--- config.mk ---
export PLATFORM = ihp-sg13g2
export DESIGN_NAME = wave_bit_scheduler_flat
export DESIGN_NICKNAME = d
export VERILOG_FILES = /design/src/rtl/wave_sched_pkg.sv /design/src/rtl/wave_bit_scheduler_if.sv /design/src/rtl/wave_bit_scheduler_col_priority_enc.sv /design/src/rtl/wave_bit_scheduler.sv /design/src/flat_wrapper.sv
export SDC_FILE = /design/constraint.sdc
export NUM_CORES = 1
export LEC_CHECK = 0
export BUFFER_PORTS_ARGS = -buffer_cell sg13g2_buf_4
export CORE_UTILIZATION = 47
export DETAILED_ROUTE_END_ITERATION = 16
export GPL_ROUTABILITY_DRIVEN = 1
export PLACE_DENSITY = 0.83
export SLEW_MARGIN = 40
export SYNTH_ARGS = -nofsm -noshare
export SYNTH_HDL_FRONTEND = slang
export SYNTH_HIERARCHICAL = 1
export SYNTH_SLANG_ARGS = --single-unit
--- constraint.sdc ---
create_clock -name clk -period 1.9 [get_ports clk]
set_clock_uncertainty 0.05 [all_clocks]
set_input_delay 0 -clock clk [delete_from_list [all_inputs] [get_ports clk]]
set_output_delay 0 -clock clk [all_outputs]
set_load 0.03 [all_outputs]
--- src/rtl/wave_sched_pkg.sv ---
// rtl/wave_sched_pkg.sv - shared types and widths for the Wave MAC bit scheduler
// Contents: scheduler state enum, magnitude width, column index width.
package wave_sched_pkg;

  localparam int DEF_DATA_WIDTH = 8;
  localparam int MAG_WIDTH      = DEF_DATA_WIDTH - 1;
  localparam int COL_IDX_WIDTH  = 3;

  typedef enum logic {
    IDLE = 1'b0,
    RUN  = 1'b1
  } sched_state_e;

endpackage

--- src/rtl/wave_bit_scheduler_if.sv ---
// rtl/wave_bit_scheduler_if.sv - group input handshake bundle for the bit scheduler
// Signals: in_valid (group offered), in_ready (scheduler accepts),
//          weight_in (sign-magnitude weights per lane), act_in (activations per lane).
// Modports: master drives a group, slave is the scheduler.
interface wave_bit_scheduler_if #(
  parameter int DATA_WIDTH = 8,
  parameter int VEC_LENGTH = 8
);
  logic                                 in_valid;
  logic                                 in_ready;
  logic [VEC_LENGTH-1:0][DATA_WIDTH-1:0] weight_in;
  logic [VEC_LENGTH-1:0][DATA_WIDTH-1:0] act_in;

  modport master (output in_valid, output weight_in, output act_in, input in_ready);
  modport slave  (input in_valid, input weight_in, input act_in, output in_ready);
endinterface

--- src/rtl/wave_bit_scheduler_col_priority_enc.sv ---
// rtl/wave_bit_scheduler_col_priority_enc.sv - highest-set-bit encoder for the column mask
// Ports: mask (in, pending columns), idx (out, highest set bit),
//        clear (out, one-hot of idx), last (out, exactly one bit set).
module col_priority_enc
  import wave_sched_pkg::*;
#(
  parameter int W = MAG_WIDTH
) (
  input  logic [W-1:0]             mask,
  output logic [COL_IDX_WIDTH-1:0] idx,
  output logic [W-1:0]             clear,
  output logic                     last
);

  always_comb begin
    idx   = '0;
    clear = '0;
    // Ascending scan: the highest set bit is the last one written.
    for (int i = 0; i < W; i++) begin
      if (mask[i]) begin
        idx   = COL_IDX_WIDTH'(i);
        clear = W'(1) << i;
      end
    end
    last = (mask != '0) && ((mask & (mask - W'(1))) == '0);
  end

endmodule

--- src/rtl/wave_bit_scheduler.sv ---
// rtl/wave_bit_scheduler.sv - MSB-first bit-column scheduler feeding the 8-lane Wave MAC
// Ports: clk, reset (sync, active-high); grp (slave group handshake: in_valid,
//        in_ready, weight_in, act_in); act_out, sign_out, w_bit_out, column_idx,
//        mac_en, mac_load_accum (MAC controls); result_valid (group result final);
//        busy (group or issue pipe in flight).
module wave_bit_scheduler
  import wave_sched_pkg::*;
#(
  parameter int DATA_WIDTH    = 8,
  parameter int VEC_LENGTH    = 8,
  parameter bit SKIP_ZERO_COL = 1'b1
) (
  input  logic                                  clk,
  input  logic                                  reset,
  wave_bit_scheduler_if.slave                   grp,
  output logic [VEC_LENGTH-1:0][DATA_WIDTH-1:0] act_out,
  output logic [VEC_LENGTH-1:0]                 sign_out,
  output logic [VEC_LENGTH-1:0]                 w_bit_out,
  output logic [COL_IDX_WIDTH-1:0]              column_idx,
  output logic                                  mac_en,
  output logic                                  mac_load_accum,
  output logic                                  result_valid,
  output logic                                  busy
);

  localparam int MW = DATA_WIDTH - 1;

  sched_state_e state_q, state_d;

  logic [MW-1:0]                 col_mask_q;
  logic [VEC_LENGTH-1:0][MW-1:0] mag_q;
  logic [COL_IDX_WIDTH-1:0]      col_hold_q;
  logic                          first_q;
  // pipe_q[0]: column sitting in the MAC psum register; pipe_q[1]: column just accumulated.
  logic [1:0]                    pipe_q;
  logic                          pipe_first_q;
  logic [1:0]                    pipe_last_q;

  logic [COL_IDX_WIDTH-1:0] enc_idx;
  logic [MW-1:0]            enc_clear;
  logic                     enc_last;

  logic                     run;
  logic                     ready;
  logic                     accept;
  logic [MW-1:0]            or_mag;
  logic [MW-1:0]            new_mask;
  logic [VEC_LENGTH-1:0]    new_sign;

  col_priority_enc #(.W(MW)) u_enc (
    .mask  (col_mask_q),
    .idx   (enc_idx),
    .clear (enc_clear),
    .last  (enc_last)
  );

  assign run          = (state_q == RUN);
  assign ready        = !run || enc_last;
  assign accept       = grp.in_valid && ready;
  assign grp.in_ready = ready;

  // Column mask and signs for an incoming group; -0 is folded to +0 and an
  // all-zero group still gets one dummy column so the accumulator reloads.
  always_comb begin
    or_mag   = '0;
    new_sign = '0;
    for (int j = 0; j < VEC_LENGTH; j++) begin
      or_mag      = or_mag | grp.weight_in[j][MW-1:0];
      new_sign[j] = grp.weight_in[j][DATA_WIDTH-1] && (grp.weight_in[j][MW-1:0] != '0);
    end
    new_mask = SKIP_ZERO_COL ? or_mag : '1;
    if (new_mask == '0) begin
      new_mask = MW'(1);
    end
  end

  always_ff @(posedge clk) begin
    if (reset) begin
      state_q <= IDLE;
    end else begin
      state_q <= state_d;
    end
  end

  always_comb begin
    state_d        = state_q;
    column_idx     = col_hold_q;
    w_bit_out      = '0;
    mac_en         = 1'b0;
    mac_load_accum = 1'b0;
    result_valid   = 1'b0;
    busy           = 1'b0;

    if (accept) begin
      state_d = RUN;
    end else if (run && enc_last) begin
      state_d = IDLE;
    end

    // While draining in IDLE the held index and zero bits add nothing to the sum.
    if (run) begin
      column_idx = enc_idx;
      for (int j = 0; j < VEC_LENGTH; j++) begin
        w_bit_out[j] = mag_q[j][enc_idx];
      end
    end

    mac_en         = run || (pipe_q != 2'b00);
    busy           = run || (pipe_q != 2'b00);
    mac_load_accum = pipe_q[0] && pipe_first_q;
    result_valid   = pipe_q[1] && pipe_last_q[1];
  end

  always_ff @(posedge clk) begin
    if (reset) begin
      act_out      <= '0;
      sign_out     <= '0;
      mag_q        <= '0;
      col_mask_q   <= '0;
      col_hold_q   <= '0;
      first_q      <= 1'b0;
      pipe_q       <= 2'b00;
      pipe_first_q <= 1'b0;
      pipe_last_q  <= 2'b00;
    end else begin
      pipe_q       <= {pipe_q[0], run};
      pipe_first_q <= run && first_q;
      pipe_last_q  <= {pipe_last_q[0], run && enc_last};

      if (run) begin
        col_hold_q <= enc_idx;
        first_q    <= 1'b0;
      end

      if (accept) begin
        act_out    <= grp.act_in;
        sign_out   <= new_sign;
        col_mask_q <= new_mask;
        first_q    <= 1'b1;
        for (int j = 0; j < VEC_LENGTH; j++) begin
          mag_q[j] <= grp.weight_in[j][MW-1:0];
        end
      end else if (run) begin
        col_mask_q <= col_mask_q & ~enc_clear;
      end
    end
  end

endmodule

--- src/flat_wrapper.sv ---
// flat-port wrapper written by rule: the top's interface ports become plain ports
module wave_bit_scheduler_flat import wave_sched_pkg::*;
#(
  parameter int DATA_WIDTH    = 8,
  parameter int VEC_LENGTH    = 8,
  parameter bit SKIP_ZERO_COL = 1'b1
)
  (clk, reset, act_out, sign_out, w_bit_out, column_idx, mac_en, mac_load_accum, result_valid, busy, grp_in_valid, grp_weight_in, grp_act_in, grp_in_ready);
  wave_bit_scheduler_if #(.DATA_WIDTH(DATA_WIDTH), .VEC_LENGTH(VEC_LENGTH)) grp_i ();
  input  logic clk;
  input  logic reset;
  output logic [VEC_LENGTH-1:0][DATA_WIDTH-1:0] act_out;
  output logic [VEC_LENGTH-1:0] sign_out;
  output logic [VEC_LENGTH-1:0] w_bit_out;
  output logic [COL_IDX_WIDTH-1:0] column_idx;
  output logic mac_en;
  output logic mac_load_accum;
  output logic result_valid;
  output logic busy;
  input wire logic [$bits(grp_i.in_valid)-1:0] grp_in_valid;
  input wire logic [$bits(grp_i.weight_in)-1:0] grp_weight_in;
  input wire logic [$bits(grp_i.act_in)-1:0] grp_act_in;
  output wire logic [$bits(grp_i.in_ready)-1:0] grp_in_ready;
  assign grp_i.in_valid = grp_in_valid;
  assign grp_i.weight_in = grp_weight_in;
  assign grp_i.act_in = grp_act_in;
  assign grp_in_ready = grp_i.in_ready;
  wave_bit_scheduler #(.DATA_WIDTH(DATA_WIDTH), .VEC_LENGTH(VEC_LENGTH), .SKIP_ZERO_COL(SKIP_ZERO_COL)) u_core (.clk(clk), .reset(reset), .grp(grp_i), .act_out(act_out), .sign_out(sign_out), .w_bit_out(w_bit_out), .column_idx(column_idx), .mac_en(mac_en), .mac_load_accum(mac_load_accum), .result_valid(result_valid), .busy(busy));
endmodule
==> out/results.ini, run 1 <==
[detailed_routing]
drtPass1Iterations=4
vias=7731
viasPerCell=5.68
route.detailed.drc=0
routedWlPerCell_um=28.9
drt_iter0_drc=630
ant_nets=0
totalWireLength_um=39400

[synth]
synthFlopType=dfrbpq_1
synthTopCellsByArea=dfrbpq_1, nand2_1, a21oi_2, nand2_2, buf_16
yosysTopAreaCellShare_pct=50.4
avgSynthCellArea_um2=18.3
synth_top_cell_by_area=dfrbpq_1
ys_types=33
synth_cells=769
yosysMostFrequentCell=nand2_1
synth_common_cells=nand2_1, dfrbpq_1, nand2_2
yosysWarnings=5
synth_seq_area_share_pct=50.4
ys_ff_latch=145
syn-cell-area_um2=14100

[cts]
clkTransAtPathRegs_ns=0.03
cts_made_buffers=49
cts_buffer_depth=3
cts_tree=built
cts_root_buf=buf_8
insertion_delay_ns=0.36
htreeDepth=5
numClockSinks=145

[setup_path]
startpoint_type=flop
crit_fanout=8
critical_path.endpoint_type=flop
critical_path_required_ns=2.06
crit_arrival_ns=1.95
reg2reg_depth=9
worst-setup-path-type=flop to flop

[power_and_ir_drop]
power_leakage_nw=711
pwr_density_cell_nw_per_um2=451
ir_worst_vdd_mv=17.7
finalPower_mw=9.72

[global_routing]
grt_util_all_layers_pct=11.9
grt.overflow.total=0
grt_start_max_net_pins=17
grt_first_pass_wirelength_um=57800
grt_pass1_vias=7752
grt_antenna_before_repair=0

[floorplanning]
rows=45
die_w_um=208
taps=0
die_h_um=208
die_area_um2=43300
initial_utilization_pct=48.0
ios=219
core_um2=29400

[final_layout]
instances_no_fill=1362
nFillCells=1196
nets=1480
area_growth_syn_to_layout_pct=52.9
n_antenna_cell=0
drive_gt1_share_pct=32.5
utilization_pct=73.3

[sta]
drv_slew=0
relSlewSlack_pct=83.4
fin_crit_sh_pct=94.2
setup_viol=0
post-route-min-period_ns=1.79
tightest_slew_ns=0.416
fin_ws_ns=0.109
drv_fanout=1
hold_viol=0
max_freq_mhz=559

[min_path]
min_path_type=input port to flop
hold_depth=4

[placed_design]
post-place-cells=1160
post-place-ws_ns=0.165
port_buffers=218
gp_congestion=0.555
hpwl_um=26600

[run]
maxCapViolCount=0

[outcome]
violations=fanout limit
status=finished with violations

[registers in the layout, summed over array words and instances (netlist names)]
register	count
u_core/act_out	64
u_core/mag_q	56
u_core/sign_out	8
u_core/col_mask_q	7
u_core/col_hold_q	3
u_core/pipe_last_q	2
u_core/pipe_q	2
u_core/first_q	1
u_core/pipe_first_q	1
u_core/run	1
[layer usage]
| metal | global-route usage (%) | wire length [um] | vias up |
|---|---|---|---|
| Metal1 | - | - | 3755 |
| Metal2 | 33.2 | 22300 | 3564 |
| Metal3 | 15.3 | 14000 | 401 |
| Metal4 | 1.24 | 2910 | 11 |
| Metal5 | 0 | 67 | - |
[cell families (layout without fill, tap and decap cells)]
| group | after synthesis | count (layout) | synth area share (%) |
|---|---|---|---|
| and+or+nand+nor | 380 | 380 | 23.3 |
| AOI/OAI and AO/OA | 158 | 158 | 12.9 |
| DFF | 145 | 145 | 50.4 |
| buffers and inverters | 66 | 515 | 9.72 |
| muxes | 19 | 19 | 3.58 |
| other | 1 | 145 | 0.0515 |
[worst paths after layout]
| check | startpoint | to | slack, ns |
|---|---|---|---|
| min reg2reg | u_core/first_q | u_core/pipe_first_q | 0.22 |
| max | u_core/col_mask_q[5] | u_core/act_out[36] | 0.11 |
| min | grp_act_in[57] | u_core/act_out[57] | 0.14 |
| max reg2reg | u_core/col_mask_q[5] | u_core/act_out[36] | 0.11 |
[worst max-delay path, stage by stage, from the launching register on]
cell and delay (ns):
dfrbpq_1 0.22, or3_1 0.19, or4_1 0.16, nand4_1 0.07
nand2b_2 0.14, and2_2 0.16, buf_1 0.18, buf_1 0.21
nand2_1 0.13, a21oi_1 0.14
[cells in the final DEF (no fill, tap or decap), drive strengths merged, types with 9 or more instances in the layout]
cell type    instances
a22oi                9
inv                 23
o21ai               10
dfrbpq             145
tiehi              145
nand3               13
a21oi              137
mux2                11
dlygate4sd3        132
nand2              284
nor3                13
buf                360
nor4                27
and2                13
[metrics by stage]
stage / instance area (um^2) / setup TNS [ns] / hold WS [ns]
2_1_floorplan: 15100 / 0 / 0.0492
3_3_place_gp: 17700 / 0 / 0.112
3_5_place_dp: 17700 / 0 / 0.120
4_1_cts: 21400 / 0 / 0.108
5_1_grt: 21600 / -0.00214 / 0.111
6_report: 21600 / 0 / 0.136
[what timing repair did]
item / CTS / global route
hold buffers: 132 / 0
setup endpoints to repair: 8 / 27
pin swaps: 1 / 3
setup buffers: 0 / 6
hold endpoints to repair: 138 / 0
gates resized for setup: 9 / 17
[final cells by class]
| type | count | area [um^2] | area share, % |
|---|---|---|---|
| clock buffers | 49 | 1500 | 6.98 |
| repair buffers | 443 | 6120 | 28.4 |
| inverters | 8 | 50.8 | 0.236 |
| multi-input cells | 557 | 5640 | 26.2 |
| tie cells | 145 | 1050 | 4.88 |
| flip-flops and latches | 145 | 7110 | 33.0 |
| clock inverters | 15 | 81.6 | 0.379 |
[power by group]
group	switching, mW	total (mW)	internal (mW)
sequential	0.0998	4.52	4.42
combinational	0.794	1.56	0.762
clock	1.12	3.64	2.52
Note: power is estimated with default switching activity, not from simulation.
==> run 2, diff against run 1 <==
--- a/config.mk
+++ b/config.mk
@@ -6,10 +6,11 @@
 export NUM_CORES = 1
 export LEC_CHECK = 0
 export BUFFER_PORTS_ARGS = -buffer_cell sg13g2_buf_4
-export CORE_UTILIZATION = 47
+export CORE_UTILIZATION = 49
 export DETAILED_ROUTE_END_ITERATION = 16
 export GPL_ROUTABILITY_DRIVEN = 1
-export PLACE_DENSITY = 0.83
+export GPL_TIMING_DRIVEN = 0
+export PLACE_DENSITY = 0.88
 export SLEW_MARGIN = 40
 export SYNTH_ARGS = -nofsm -noshare
 export SYNTH_HDL_FRONTEND = slang
==> constraint.sdc (replaced) <==
create_clock -name clk -period 1.5 [get_ports clk]
set_clock_uncertainty 0.05 [all_clocks]
set_input_delay 0 -clock clk [delete_from_list [all_inputs] [get_ports clk]]
set_output_delay 0 -clock clk [all_outputs]
set_load 0.03 [all_outputs]
==> out/results.ini, run 2 (synthesis results as in run 1) <==
[detailed_routing]
viasPerCell=6.98
wl_metal3_um=21800
ant_nets=0
maxUsedRoutingLayer=Metal5
drtPass1Iterations=5
totalWireLength_um=63100
wl_metal2_um=28800
dr_wl_metal4_um=12300
routedWlPerCell_um=44.3
drt_iter0_drc=1386
vias=9941
route.detailed.drc=0

[global_routing]
grt_first_pass_wirelength_um=80000
grt.overflow.total=0
grt_antenna_before_repair=0
grt_start_max_net_pins=17
grt_util_all_layers_pct=17.8
grt_pass1_vias=9109

[cts]
insertion_delay_ns=0.38
clkTransAtPathRegs_ns=0.03
cts_made_buffers=49
numClockSinks=145
htreeDepth=5
cts_tree=built
cts_root_buf=buf_8
cts_buffer_depth=3

[sta]
max_freq_mhz=504
rsz0062_at_grt=true
hold_viol=0
fin_crit_sh_pct=132
drv_slew=0
tightest_slew_ns=0.494
fin_ws_ns=-0.483
setup_viol=148
drv_fanout=1
post-route-min-period_ns=1.98
relSlewSlack_pct=80.3

[floorplanning]
ios=219
die_area_um2=41900
initial_utilization_pct=50.2
die_h_um=205
rows=44
taps=0
core_um2=28100
die_w_um=205

[min_path]
hold_depth=4
min_path_type=input port to flop
hold_end=u_core/act_out[34]
hold_start=grp_act_in[34]

[outcome]
status=finished with violations
violations=fanout limit, setup timing

[final_layout]
fin_area_um2=25300
reg_top3=u_core/act_out (64), u_core/mag_q (56), u_core/sign_out (8)
drive_gt1_share_pct=46.2
area_growth_syn_to_layout_pct=79.2
top_register=u_core/act_out
nets=1543
largest_reg_flops=64
mostFrequentLayoutCell=buf_4
instances_no_fill=1425
n_antenna_cell=0
mostFrequentLayoutCells=buf_4, nand2_2, tiehi, dfrbpq_1, dlygate4sd3_1
utilization_pct=89.9

[power_and_ir_drop]
ir_worst_vdd_mv=11.8
finalPower_mw=14.0
power_leakage_nw=564
pwr_density_cell_nw_per_um2=553

[setup_path]
worst-setup-path-type=flop to flop
cpMaxStageDelayCell=dfrbpq_2
cp_top_family=buffers and inverters
timing.critical_path.mode_cell=buf_16
reg2reg_depth=17
cp_num_buf_inv=10
startpoint_type=flop
critical_path_required_ns=1.70
crit_arrival_ns=2.18
crit_chain=buf_8 > buf_1 > nor3_2 > nand4_1 > nand4_1 > buf_1 > buf_2 > nand2b_2 > buf_2 > nand2_2 > buf_16 > buf_4 > buf_16 > buf_16 > buf_16 > nand2_1 > a21oi_2
r2r_slack_ns=-0.48
critical_path.endpoint_type=flop
crit_fanout=8
r2r_end=u_core/act_out[36]
cp_slowest_stage_delay_ns=0.19
r2r_start=u_core/col_mask_q[5]

[placed_design]
gp_congestion=0.551
post-place-cells=1182
port_buffers=216
post-place-ws_ns=-1.22
hpwl_um=28700
placed_area_um2=18700

[run]
maxCapViolCount=0

==> run 2: cell count changes in the layout (fill, tap and decap cells not counted), moves of 4 or more <==
cell and delta:
nand2_1 -87, nand2_2 +87, buf_16 +59, a21oi_1 -42
a21oi_2 +42, buf_8 +32, buf_1 -12, buf_4 -11
dfrbpq_1 -4, dfrbpq_2 +4
==> run 2: what timing repair did <==
action	4_1_cts	5_1_grt
setup endpoints to repair	146	148
pin swaps	87	18
gates resized for setup	267	80
endpoints found under the hold margin	139	0
setup buffers	43	10
hold buffers	130	0
==> run 2: per-layer routing <==
| metal | vias up | global-route usage, % |
|---|---|---|
| Metal1 | 3895 | - |
| Metal2 | 4757 | 48.8 |
| Metal3 | 1240 | 21.5 |
| Metal4 | 49 | 4.40 |
| Metal5 | - | 0.0671 |
==> run 2: final cells by class <==
type,count,area [um^2]
Timing Repair Buffer,451,7850
Sequential cell,145,7120
Multi-Input combinational cell,557,6210
Fill cell,549,2850
Clock buffer,49,1500
Buffer,55,1390
Tie cell,145,1050
Clock inverter,15,81.6
Inverter,8,49.0
==> run 2: per-stage QoR <==
stage                     hold slack (ns)  setup TNS (ns)
final                               0.131          -60.41
after global routing               0.0978          -71.12
after CTS                           0.106          -16.52
after detailed placement            0.120         -104.63
after global placement              0.105           -3.66
after floorplan                    0.0492               0
==> run 2: worst max path at each step <==
stage	from	to	slack [ns]	depth (start not counted)
after floorplan	u_core/col_mask_q[2]	u_core/mag_q[0]	0.04	10
after global placement	u_core/col_mask_q[3]	u_core/sign_out[3]	-0.12	9
after detailed placement	u_core/col_mask_q[5]	u_core/sign_out[5]	-1.22	14
after CTS	u_core/col_mask_q[6]	w_bit_out[7]	-0.31	12
after global routing	u_core/col_mask_q[5]	u_core/col_mask_q[0]	-0.59	17
final	u_core/col_mask_q[5]	u_core/act_out[36]	-0.48	17
==> run 2: tightest hold or removal path, stage by stage <==
cell and delay (ns):
dlygate4sd3_1 0.37, buf_4 0.08, nand2_2 0.03, a21oi_1 0.05
==> run 2: power by group <==
| part | switching [mW] | internal (mW) |
|---|---|---|
| Combinational | 1.54 | 1.82 |
| Clock | 1.63 | 3.20 |
| Sequential | 0.168 | 5.60 |
==> run 3, diff against run 2 <==
==> constraint.sdc (replaced) <==
create_clock -name clk -period 1.5 [get_ports clk]
set_clock_uncertainty 0.05 [all_clocks]
set_input_delay 0.15 -clock clk [delete_from_list [all_inputs] [get_ports clk]]
set_output_delay 0.15 -clock clk [all_outputs]
set_load 0.03 [all_outputs]
==> out/results.ini, run 3 (synthesis results as in run 1) <==
[sta]
hold_viol=0
drv_slew=0
drv_fanout=1
tns_ns=-59.99
fin_hold_ws_ns=0.148
fin_ws_ns=-0.753
max_freq_mhz=444
tightest_slew_ns=0.415
setup_viol=147
fin_crit_sh_pct=150
rsz0062_at_grt=true
post-route-min-period_ns=2.25
relSlewSlack_pct=83.4

[global_routing]
grt_util_all_layers_pct=16.9
grt.overflow.total=0
grt_pass1_vias=9013
grt_antenna_before_repair=0
grt_first_pass_wirelength_um=76500
grt_start_max_net_pins=17

[detailed_routing]
routedWlPerCell_um=43.7
route.detailed.drc=0
drt_iter0_drc=1307
viasPerCell=6.86
vias=9809
totalWireLength_um=62500
ant_nets=0
drtPass1Iterations=5

[power_and_ir_drop]
ir_worst_vdd_mv=7.27
pwr_density_cell_nw_per_um2=552
power_leakage_nw=567
finalPower_mw=13.9

[cts]
clkTransAtPathRegs_ns=0.03
cts_tree=built
numClockSinks=145
cts_root_buf=buf_8
insertion_delay_ns=0.38
cts_made_buffers=49
htreeDepth=5
cts_buffer_depth=3

[setup_path]
critical_path.endpoint_type=output port
critical_path_required_ns=1.30
startpoint_type=flop
worst-setup-path-type=flop to output port
crit_fanout=8
crit_arrival_ns=2.05

[final_layout]
instances_no_fill=1430
fin_area_um2=25200
nFillCells=528
area_growth_syn_to_layout_pct=78.8
top_register=u_core/act_out
utilization_pct=89.7
drive_gt1_share_pct=50.1
nets=1548
largest_reg_flops=64
n_antenna_cell=0
reg_top3=u_core/act_out (64), u_core/mag_q (56), u_core/sign_out (8)
mostFrequentLayoutCell=buf_4
mostFrequentLayoutCells=buf_4, nand2_2, tiehi, dfrbpq_1, dlygate4sd3_1

[placed_design]
post-place-ws_ns=-1.22
placed_area_um2=18700
gp_congestion=0.551
post-place-cells=1182
port_buffers=216
hpwl_um=28700

[outcome]
status=finished with violations
violations=fanout limit, setup timing

[floorplanning]
rows=44
taps=0
die_area_um2=41900
die_w_um=205
die_h_um=205
initial_utilization_pct=50.2
ios=219
core_um2=28100

[run]
maxCapViolCount=0

[min_path]
min_path_type=input port to flop

-- run 3: what timing repair did --
item / in CTS / in global routing
pin swaps: 18 / 65
setup endpoints to repair: 147 / 149
hold buffers: 130 / 0
gates resized for setup: 209 / 182
setup buffers: 44 / 20
hold endpoints to repair: 129 / 0
-- run 3: worst max-delay path, cell delays in order (launching register included) --
cell	delay, ns
dfrbpq_2	0.20
buf_8	0.08
or3_1	0.17
buf_8	0.09
a21oi_2	0.07
or2_1	0.12
buf_8	0.10
buf_16	0.08
buf_1	0.11
mux4_1	0.28
nand2_1	0.08
o21ai_1	0.09
and2_1	0.12
buf_4	0.10
-- run 3: path summary, 6_finish.rpt --
path	startpoint	endpoint	slack, ns	cells after the start
max reg2reg	u_core/col_mask_q[5]	u_core/act_out[8]	-0.47	17
min reg2reg	u_core/pipe_last_q[0]	u_core/pipe_last_q[1]	0.21	1
min	reset	u_core/pipe_q[0]	0.15	3
max	u_core/col_mask_q[5]	w_bit_out[2]	-0.75	13
-- run 3: area by class of cell --
class                   count  area (um^2)  share of cell area, %
plain buffers              57         1340                   5.30
clock buffers              49         1500                   5.97
clock inverters            15         81.6                  0.324
inverters                   8         49.0                  0.194
multi-input cells         557         6420                   25.5
flip-flops and latches    145         7110                   28.2
tie cells                 145         1050                   4.17
repair buffers            454         7650                   30.3
-- run 3: report_power, final --
part	total [mW]	switching (mW)	internal, mW
combinational	3.30	1.53	1.77
clock	4.84	1.64	3.20
sequential	5.78	0.176	5.60
total	13.9	3.34	10.6
-- run 3: routing by layer --
metal   wire length, um  part of all wire [%]  up-vias  global-route usage, %
Metal5              228                  0.36        -                      0
Metal2            29100                    46     4756                   45.8
Metal4            11600                    19       44                   4.48
Metal3            21600                    35     1106                   20.6
Metal1                -                     -     3903                      -
